`config.mk`:
```
export PLATFORM = asap7
export DESIGN_NAME = if_fetch_stage
export DESIGN_NICKNAME = d
export VERILOG_FILES = /design/src/rtl/if_fetch_stage.sv
export SDC_FILE = /design/constraint.sdc
export NUM_CORES = 1
export LEC_CHECK = 0
export BUFFER_PORTS_ARGS = -buffer_cell BUFx3_ASAP7_75t_R
export CAP_MARGIN = 0
export CORE_ASPECT_RATIO = 1.2
export CORE_MARGIN = 3
export CORE_UTILIZATION = 45
export CORNER = TC
export DETAILED_ROUTE_END_ITERATION = 8
export PLACE_DENSITY = 0.69
export SLEW_MARGIN = 0
export SYNTH_ARGS = -nofsm -noshare
export SYNTH_HDL_FRONTEND = slang
export SYNTH_SLANG_ARGS = --single-unit
```
`constraint.sdc`:
```
# times in ps, capacitances in fF
create_clock -name clk -period 330 [get_ports clk]
set_clock_uncertainty 10 [all_clocks]
set_input_delay 66 -clock clk [delete_from_list [all_inputs] [get_ports clk]]
set_output_delay 66 -clock clk [all_outputs]
set_load 1 [all_outputs]
```
`src/rtl/if_fetch_stage.sv`:
```
// Instruction-fetch stage: owns the PC, issues req/ready imem reads and
// feeds IF/ID through a one-entry skid buffer with redirect handling.
module if_fetch_stage #(
   parameter logic [31:0] RESET_PC = 32'h0000_0000
) (
   input  logic        clk,
   input  logic        rst_n,
   input  logic        stall_i,
   input  logic        redirect_i,
   input  logic [31:0] redirect_pc_i,
   output logic        imem_req_o,
   output logic [31:0] imem_addr_o,
   input  logic        imem_ready_i,
   input  logic [31:0] imem_rdata_i,
   output logic        if_valid_o,
   output logic [31:0] if_inst_o,
   output logic [31:0] if_pc4_o
);

   typedef enum logic [1:0] {
      IDLE,
      FETCH,
      FULL,
      DRAIN
   } state_t;

   state_t      state_q, state_d;
   logic [31:0] pc_q, pc_d;
   logic [31:0] redir_q, redir_d;
   logic [31:0] skid_inst_q, skid_inst_d;
   logic [31:0] skid_pc4_q, skid_pc4_d;
   logic        valid_q, valid_d;
   logic [31:0] inst_q, inst_d;
   logic [31:0] pc4_q, pc4_d;

   logic [31:0] tgt;
   logic [31:0] pc_inc;
   logic        accept;

   assign tgt    = {redirect_pc_i[31:2], 2'b00};
   assign pc_inc = pc_q + 32'd4;
   assign accept = valid_q & ~stall_i;

   always_comb begin
      state_d     = state_q;
      pc_d        = pc_q;
      redir_d     = redir_q;
      skid_inst_d = skid_inst_q;
      skid_pc4_d  = skid_pc4_q;
      inst_d      = inst_q;
      pc4_d       = pc4_q;
      imem_req_o  = 1'b0;
      // Accepted or flushed output empties unless refilled below
      valid_d     = valid_q & ~accept & ~redirect_i;
      unique case (state_q)
         IDLE: begin
            state_d = FETCH;
            if (redirect_i) pc_d = tgt;
         end
         FETCH: begin
            imem_req_o = 1'b1;
            if (redirect_i) begin
               if (imem_ready_i) begin
                  pc_d = tgt;
               end else begin
                  redir_d = tgt;
                  state_d = DRAIN;
               end
            end else if (imem_ready_i) begin
               pc_d = pc_inc;
               if (!valid_q || !stall_i) begin
                  valid_d = 1'b1;
                  inst_d  = imem_rdata_i;
                  pc4_d   = pc_inc;
               end else begin
                  skid_inst_d = imem_rdata_i;
                  skid_pc4_d  = pc_inc;
                  state_d     = FULL;
               end
            end
         end
         FULL: begin
            if (redirect_i) begin
               pc_d    = tgt;
               state_d = FETCH;
            end else if (!stall_i) begin
               valid_d = 1'b1;
               inst_d  = skid_inst_q;
               pc4_d   = skid_pc4_q;
               state_d = FETCH;
            end
         end
         DRAIN: begin
            imem_req_o = 1'b1;
            if (imem_ready_i) begin
               pc_d    = redirect_i ? tgt : redir_q;
               state_d = FETCH;
            end else if (redirect_i) begin
               redir_d = tgt;
            end
         end
         default: state_d = IDLE;
      endcase
   end

   always_ff @(posedge clk or negedge rst_n) begin
      if (!rst_n) begin
         state_q     <= IDLE;
         pc_q        <= RESET_PC;
         redir_q     <= 32'h0;
         skid_inst_q <= 32'h0;
         skid_pc4_q  <= 32'h0;
         valid_q     <= 1'b0;
         inst_q      <= 32'h0;
         pc4_q       <= 32'h0;
      end else begin
         state_q     <= state_d;
         pc_q        <= pc_d;
         redir_q     <= redir_d;
         skid_inst_q <= skid_inst_d;
         skid_pc4_q  <= skid_pc4_d;
         valid_q     <= valid_d;
         inst_q      <= inst_d;
         pc4_q       <= pc4_d;
      end
   end

   assign imem_addr_o = pc_q;
   assign if_valid_o  = valid_q;
   assign if_inst_o   = inst_q;
   assign if_pc4_o    = pc4_q;

endmodule

```
==> results.toml, run 1 <==
[finish]
synthToLayoutAreaGrowth_pct = 26.5
n_antenna_cell = 0
final_util_pct = 58.5
fin_nets = 1590
drive_above_1_share_pct = 34.8

[worst_setup_path]
slowest_delay_ps = 61
worstPathCellList = "OR5x1 > OR3x1 > BUFx2 > OA21x2 > OR3x1 > AOI22x1"
crit_path_end_kind = "flip-flop"
crit_arrival_ps = 377
crit_top_cell = "OR3x1"
crit_type = "reg -> reg"
required_ps = 385
cp_max_fo = 10
crit_path_start_kind = "flip-flop"
crit_buf_inv = 1
cp_slowest_cell = "DFFASRHQNx1"
critPathTopFamily = "simple AND/OR/NAND/NOR gates"

[synthesis]
yosys_warnings = 1
synth_area_um2 = 153
synth_area_leader_cell = "DFFASRHQNx1"
postSynthCellCount = 1054
async_reset_ff_share_pct = 100
synth.distinct_cells = 35
synth_top_area_share_pct = 48.3
synth.top_cells.by_count = "DFFASRHQNx1 (195), INVx1 (138), AO21x1 (116)"
synth_ff_type = "DFFASRHQNx1"
yosysMostFrequentCell = "DFFASRHQNx1"
yosys-top-cells-area = "DFFASRHQNx1 (48%), AO21x1 (6.6%), NOR2x1 (4.4%), AOI21x1 (4.3%), INVx1 (3.9%)"
synth_seq_area_share_pct = 48.3
syn_avg_cell_area_um2 = 0.145
ys_ff_latch = 195

[floorplanning]
die-area_um2 = 598
core_area_um2 = 331
die_width_um = 22.8
num_rows = 73
die_h_um = 26.2
num_io_pins = 167
start_util_pct = 46.2

[detailed_routing]
wl_m3_um = 1760
drc = 0
wl_um = 3780
ant_nets = 0
drt_iter0_drc = 242
vias = 11500
wire_per_inst_um = 2.25
viasPerCell = 6.85
m2Wirelength_um = 1410
routed-wl-m4_um = 475
first_pass_iters = 4

[global_routing]
grt_pass1_vias = 10100
grt_util_m3_pct = 14.3
grtUsagem2_pct = 16.9
m4_usage_pct = 3.42
grt_max_degree = 81
grt_pass1_wl_um = 5730
top_usage_layer = "M2"
grt_usage_pct = 7.47
globalRouteOverflowTotal = 0

[sta]
max_freq_mhz = 3100
finalCriticalPeriod_ps = 322
drv_slew = 0
relSlewSlack_pct = 51.1
fin_crit_sh_pct = 97.6
setup_viol = 0
rsz0062_at_grt = "true"
fin_setup_tns_ps = 0
worst_pin_slew_ps = 157
hold_violations = 0

[job]
max-cap-violations = 0

[clock_tree]
clkTransAtPathRegs_ps = 18
clk_latency_ps = 91
clock_path_buffers = 2
cts_buffers = 17
cts_root_buf = "BUFx4"
cts.sinks = 195
htree_num_levels = 4
cts_tree = "done"

[power]
power.total_uw = 2210
power_density_nw_per_um2 = 11400
worst_ir_drop_vdd_mv = 3.99
leakagePower_uw = 0.138

[worst_hold_path]
min_path_type = "in -> reg"

[placed_design]
dp_hpwl_um = 2750
gp_congestion = 0.570
numPortBuffers = 164

[status]
status = "complete, no violations"
-- registers in the layout, summed over array words and instances, names as in the netlist --
| signal | count |
|---|---|
| if_pc4_o | 32 |
| skid_inst_q | 32 |
| imem_addr_o | 32 |
| state_q | 2 |
| if_inst_o | 32 |
| skid_pc4_q | 32 |
| redir_q | 32 |
| if_valid_o | 1 |
-- repair_timing --
action	CTS	global route
setup buffers	0	2
endpoints found under the setup margin	0	5
hold endpoints to repair	94	30
hold buffers	79	30
resized for setup	0	2
-- tightest hold or removal path, cell delays in order --
cell	delay, ps
BUFx2	15
BUFx3	18
AO21x1	20
-- path summary, 6_finish.rpt --
kind	startpoint	endpoint	slack, ps	cells past startpoint
max	imem_addr_o[2]	if_pc4_o[17]	8	6
min	imem_rdata_i[31]	skid_inst_q[31]	6	3
max reg2reg	imem_addr_o[2]	if_pc4_o[17]	8	6
min reg2reg	skid_pc4_q[14]	skid_pc4_q[14]	46	1
max in group asynchronous	rst_n	redir_q[31]	220	4
min in group asynchronous	rst_n	skid_inst_q[28]	21	4
-- layer usage --
| layer | vias to the layer above | part of all wire, % |
|---|---|---|
| M7 | - | 0 |
| M5 | 0 | 3.5 |
| M1 | 4307 | - |
| M2 | 6373 | 37 |
| M3 | 709 | 47 |
| M4 | 109 | 13 |
| M6 | 0 | 0 |
-- logic make-up after synthesis --
| group | after synthesis | synth area share [%] |
|---|---|---|
| AOI/OAI and AO/OA | 359 | 26.3 |
| DFF | 195 | 48.3 |
| xor gates and xnor gates | 21 | 2.25 |
| other | 1 | 0.0286 |
| buffers and inverters | 219 | 7.98 |
| and+or+nand+nor | 259 | 15.1 |
-- stage by stage --
| step | worst slack [ps] | instance area, um2 | cells | hold slack (ps) |
|---|---|---|---|---|
| 4_1_cts | 3.51 | 191 | 1646 | 0.138 |
| 2_1_floorplan | -0.180 | 162 | 1248 | 34.8 |
| 3_3_place_gp | 13.7 | 180 | 1536 | 46.0 |
| 5_1_grt | -1.11 | 194 | 1679 | 0.156 |
| 6_report | 7.93 | 194 | 1679 | 6.08 |
| 3_5_place_dp | 11.6 | 180 | 1536 | 46.6 |
-- power by group --
part	switching (uW)	internal (uW)	leakage [uW]
registers	116	861	0.0357
clock network	266	259	0.00684
logic	329	379	0.0953
total	711	1500	0.138
-- placed cells by master (no fill, tap or decap), types with 25 or more instances in the layout --
master	instances
BUFx3	210
DFFASRHQNx1	195
TIEHIx1	195
INVx1	138
AO21x1	116
BUFx2	112
NOR2x1	77
NAND2x1	61
AOI21x1	57
OA211x2	51
OA21x2	43
AND2x2	34
OR3x1	25
-- final cells by class --
| type | instances | area, um2 |
|---|---|---|
| tie cells | 195 | 8.53 |
| repair buffers | 335 | 29.0 |
| clock inverters | 10 | 1.11 |
| well taps | 146 | 4.26 |
| clock buffers | 21 | 3.92 |
| fillers | 1697 | 137 |
| inverters | 138 | 6.04 |
| multi-input cells | 639 | 66.9 |
| flip-flops and latches | 195 | 73.9 |
(Power assumes the default switching activity.)
==> inputs of run 2 (changes only) <==
--- a/config.mk
+++ b/config.mk
@@ -5,14 +5,13 @@
 export SDC_FILE = /design/constraint.sdc
 export NUM_CORES = 1
 export LEC_CHECK = 0
-export BUFFER_PORTS_ARGS = -buffer_cell BUFx3_ASAP7_75t_R
 export CAP_MARGIN = 0
 export CORE_ASPECT_RATIO = 1.2
 export CORE_MARGIN = 3
 export CORE_UTILIZATION = 45
 export CORNER = TC
 export DETAILED_ROUTE_END_ITERATION = 8
-export PLACE_DENSITY = 0.69
+export DONT_BUFFER_PORTS = 1
 export SLEW_MARGIN = 0
 export SYNTH_ARGS = -nofsm -noshare
 export SYNTH_HDL_FRONTEND = slang
==> results.toml, run 2 (synthesized netlist as in run 1, its figures left out) <==
[power]
clockPowerShare_pct = 26.1
power_frac_comb_pct = 29.0
power_density_nw_per_um2 = 11900
swShare_pct = 31.5
cellInternalPower_uw = 1490
p_sw_uw = 684
worst_ir_drop_vdd_mv = 3.65
leakagePower_uw = 0.124
power.share.sequential_pct = 44.9

[finish]
final_util_pct = 55.3
nFillCells = 1736
final-seq-area_um2 = 73.9
drive_above_1_share_pct = 29.0
synthToLayoutAreaGrowth_pct = 19.6
layout_common_cells = "DFFASRHQNx1 (195), TIEHIx1 (195), BUFx2 (155), INVx1 (138), AO21x1 (116)"
multiInputGateArea_um2 = 66.9
n_antenna_cell = 0
fin_nets = 1464

[global_routing]
grt_pass1_wl_um = 5750
grt_usage_pct = 7.58
grt_max_degree = 196
globalRouteOverflowTotal = 0
grt_pass1_vias = 9624

[detailed_routing]
wl_m3_um = 1810
first_pass_iters = 4
viasPerCell = 7.11
wire_per_inst_um = 2.48
drc = 0
m2Wirelength_um = 1480
drt_iter0_drc = 229
wl_um = 3860
routed-wl-m4_um = 457
ant_nets = 0
vias = 11000

[worst_hold_path]
min_path_type = "in -> reg"

[floorplanning]
start_util_pct = 46.2
num_io_pins = 167
die-area_um2 = 598
num_rows = 73
die_h_um = 26.2
die_width_um = 22.8
core_area_um2 = 331

[worst_setup_path]
cp_slowest_cell = "DFFASRHQNx1"
worstPathCellList = "NOR2x1 > AND2x2 > AND4x1 > BUFx24 > NOR2x1 > AO21x1 > BUFx2"
required_ps = 400
slowest_delay_ps = 75
crit_buf_inv = 2
crit_arrival_ps = 393
cp_max_fo = 70
critPathTopFamily = "simple AND/OR/NAND/NOR gates"
crit_path_end_kind = "flip-flop"
crit_top_cell = "NOR2x1"
crit_path_start_kind = "flip-flop"
crit_type = "reg -> reg"

[clock_tree]
cts_tree = "done"
cts_root_buf = "BUFx4"
cts_buffers = 17
cts.sinks = 195
clk_latency_ps = 88
clock_path_buffers = 2
clkTransAtPathRegs_ps = 20
htree_num_levels = 4

[sta]
fin_setup_tns_ps = 0
relSlewSlack_pct = 42.8
max_freq_mhz = 3100
fin_crit_sh_pct = 97.9
worst_pin_slew_ps = 183
rsz0062_at_grt = "true"
drv_slew = 0
setup_viol = 0
hold_violations = 0
finalCriticalPeriod_ps = 323

[placed_design]
numPortBuffers = 0
gp_congestion = 0.554
dp_hpwl_um = 2590

[status]
status = "complete, no violations"

[job]
max-cap-violations = 0
[run 2: cell count changes in the layout (fill, tap and decap cells not counted), sizes merged]
cell / delta
INV: -4
CKINVDC: -1
BUF: -121
[run 2: worst paths after layout]
path / start / cells past startpoint / endpoint / slack (ps)
worst min-delay path: redirect_pc_i[2] / 3 / redir_q[2] / 5
min in group asynchronous: rst_n / 4 / skid_inst_q[15] / 17
worst min register to register: skid_pc4_q[17] / 1 / skid_pc4_q[17] / 45
worst max register to register: state_q[0] / 7 / skid_inst_q[23] / 7
worst max-delay path: state_q[0] / 7 / skid_inst_q[23] / 7
max in group asynchronous: rst_n / 4 / skid_inst_q[20] / 207
[run 2: final cells by class]
cell class | instances | share of cell area [%]
clock buffers | 26 | 2.72
well taps | 146 | 2.33
tie cells | 195 | 4.66
multi-input cells | 639 | 36.5
flip-flops and latches | 195 | 40.4
repair buffers | 209 | 9.87
clock inverters | 5 | 0.223
inverters | 138 | 3.30
[run 2: metrics by stage]
| step | worst slack (ps) | hold WS (ps) | total power [uW] | cell area [um2] | std cells |
|---|---|---|---|---|---|
| floorplan | -0.180 | 34.8 | 1430 | 162 | 1248 |
| CTS | 7.40 | 0.0210 | 2180 | 180 | 1522 |
| global route | -3.47 | 0.0152 | 2260 | 183 | 1553 |
| global placement | 14.4 | 44.9 | 1520 | 165 | 1361 |
| detailed placement | 11.3 | 45.8 | 1530 | 165 | 1361 |
| finish | 6.98 | 5.08 | 2170 | 183 | 1553 |
[run 2: power groups by stage]
| stage | Combinational [uW] | Sequential (uW) | Clock [uW] |
|---|---|---|---|
| after floorplan | 443 | 989 | 0 |
| after global routing | 673 | 987 | 597 |
| after detailed placement | 537 | 993 | 0 |
| final | 630 | 977 | 568 |
| after global placement | 533 | 990 | 0 |
| after CTS | 628 | 978 | 576 |
[run 2: tightest hold or removal path: stages]
cell and delay (ps):
BUFx2 16, AO21x1 20, BUFx2 18
[run 2: per-layer routing]
layer  part of all wire, %  vias up  track usage, %
M1                       -     4055               -
M2                      38     6277            17.4
M3                      47      618            14.2
M4                      12       94            3.79
M5                     2.9        0            1.71
M6                       0        0               0
M7                       0        -               0
[run 2: timing repair]
action	CTS	global route
setup buffers	0	4
endpoints found under the hold margin	319	63
endpoints found under the setup margin	0	14
hold buffers	130	25
==> inputs of run 3 (changes only) <==
--- a/config.mk
+++ b/config.mk
@@ -7,11 +7,12 @@
 export LEC_CHECK = 0
 export CAP_MARGIN = 0
 export CORE_ASPECT_RATIO = 1.2
-export CORE_MARGIN = 3
 export CORE_UTILIZATION = 45
 export CORNER = TC
 export DETAILED_ROUTE_END_ITERATION = 8
 export DONT_BUFFER_PORTS = 1
+export PLACE_DENSITY_LB_ADDON = 0.25
+export SETUP_SLACK_MARGIN = 30.0
 export SLEW_MARGIN = 0
 export SYNTH_ARGS = -nofsm -noshare
 export SYNTH_HDL_FRONTEND = slang
==> results.toml, run 3 (synthesized netlist as in run 1, its figures left out) <==
[status]
status = "complete, no violations"

[power]
swShare_pct = 32.4
p_sw_uw = 698
clockPowerShare_pct = 25.7
power_density_nw_per_um2 = 11100
power.share.sequential_pct = 45.7
worst_ir_drop_vdd_mv = 3.44
power_frac_comb_pct = 28.6
cellInternalPower_uw = 1460
leakagePower_uw = 0.147

[worst_setup_path]
crit_path_start_kind = "flip-flop"
required_ps = 386
r2r_slack_ps = 3
r2r_start = "imem_addr_o[5]"
r2r-end = "if_pc4_o[23]"
crit_arrival_ps = 383
worstPathCellList = "OR5x1 > OR3x2 > BUFx6f > OR4x1 > XNOR2x1 > AO221x1"
crit_path_end_kind = "flip-flop"
crit_type = "reg -> reg"
slowest_delay_ps = 61
cp_slowest_cell = "DFFASRHQNx1"
reg2regPathDepth = 6
cp_max_fo = 5

[floorplanning]
core_area_um2 = 336
num_io_pins = 167
start_util_pct = 45.6
num_rows = 74
die_width_um = 18.8
die_h_um = 22.2
die-area_um2 = 418

[worst_hold_path]
min_path_type = "in -> reg"
hold_path_end = "skid_inst_q[7]"
holdPathStages = 3
hold_start = "imem_rdata_i[7]"

[finish]
fin_nets = 1536
final_util_pct = 57.8
drive_above_1_share_pct = 33.8
layout_common_cells = "DFFASRHQNx1 (195), TIEHIx1 (195), BUFx2 (166), INVx1 (136), AO21x1 (116)"
n_antenna_cell = 0
finalNonFillerCells = 1628
synthToLayoutAreaGrowth_pct = 26.8
nFillCells = 1704

[detailed_routing]
first_pass_iters = 4
viasPerCell = 7.21
drc = 0
m2Wirelength_um = 1400
routed.top_layer = "M5"
wl_um = 3850
drt_iter0_drc = 370
ant_nets = 0
wire_per_inst_um = 2.36
vias = 11700
wl_m3_um = 1920
routed-wl-m4_um = 416

[clock_tree]
clock_path_buffers = 2
htree_num_levels = 4
cts_tree = "done"
clkTransAtPathRegs_ps = 18
cts.sinks = 195
cts_buffers = 17
clk_latency_ps = 90
cts_root_buf = "BUFx4"

[placed_design]
dp_hpwl_um = 2260
dp_cells = 1368
gp_congestion = 0.560
numPortBuffers = 0

[global_routing]
grt_pass1_wl_um = 5370
grt_pass1_vias = 9924
grt_usage_pct = 10.1
grt_max_degree = 196
globalRouteOverflowTotal = 0

[sta]
rsz0062_at_grt = "true"
worst_pin_slew_ps = 195
drv_slew = 0
setup_viol = 0
fin_setup_tns_ps = 0
finalCriticalPeriod_ps = 327
relSlewSlack_pct = 38.9
fin_crit_sh_pct = 99.1
hold_violations = 0
max_freq_mhz = 3060
fin_hold_ws_ps = 4.75

[job]
max-cap-violations = 0
## run 3: cell types whose count changed in the layout (fill, tap and decap cells not counted), sizes merged
cell / before / now
BUF: 235 / 304
INV: 143 / 147
## run 3: worst max-delay path: cells and delay by family (launching register included)
family / cells / cell delay, ps
AO/OA/AOI/OAI: 1 / 33
XOR/XNOR: 1 / 24
buffers and inverters: 1 / 25
flip-flops: 1 / 61
AND/OR/NAND/NOR: 3 / 148
## run 3: per-layer routing
| metal | vias up | GRT usage (%) |
|---|---|---|
| M7 | - | 0 |
| M6 | 0 | 0 |
| M5 | 0 | 2.37 |
| M4 | 100 | 3.29 |
| M3 | 811 | 20.6 |
| M2 | 6622 | 23.1 |
| M1 | 4199 | - |
## run 3: power groups by stage
| stage | registers, uW | logic, uW | clock network (uW) |
|---|---|---|---|
| after global routing | 995 | 651 | 578 |
| after detailed placement | 996 | 522 | 0 |
| after CTS | 980 | 578 | 559 |
| final | 985 | 616 | 554 |
| after floorplan | 989 | 444 | 0 |
| after global placement | 992 | 516 | 0 |
## run 3: cell type report
class                   count  area [um2]  share of cell area, %
clock buffers              23        4.40                   2.27
well taps                 148        4.32                   2.22
repair buffers            281        27.7                   14.3
multi-input cells         639        68.3                   35.2
clock inverters             9       0.816                  0.421
tie cells                 195        8.53                   4.40
flip-flops and latches    195        73.9                   38.1
inverters                 138        6.08                   3.13
## run 3: worst max-delay path by stage
stage / slack, ps / endpoint / cells after the start / from
6_report: 3 / if_pc4_o[23] / 6 / imem_addr_o[5]
5_1_grt: -3 / if_pc4_o[23] / 6 / imem_addr_o[5]
4_1_cts: 8 / if_pc4_o[23] / 6 / imem_addr_o[6]
3_5_place_dp: 1 / if_pc4_o[23] / 6 / imem_addr_o[5]
3_3_place_gp: 5 / if_pc4_o[23] / 6 / imem_addr_o[6]
2_1_floorplan: -0.1 / if_pc4_o[25] / 8 / imem_addr_o[3]
## run 3: what timing repair did
item / CTS / global route
cloned: 2 / 20
endpoints found under the hold margin: 320 / 85
hold buffers: 132 / 32
pin swaps: 13 / 37
setup buffers: 14 / 26
setup endpoints to repair: 120 / 150
## run 3: through the flow
step | setup WS [ps] | power, uW | cell area (um2)
6_report | 2.88 | 2150 | 194
5_1_grt | -2.76 | 2220 | 194
4_1_cts | 8.23 | 2120 | 182
3_5_place_dp | 0.964 | 1520 | 165
3_3_place_gp | 4.52 | 1510 | 165
2_1_floorplan | -0.103 | 1430 | 162
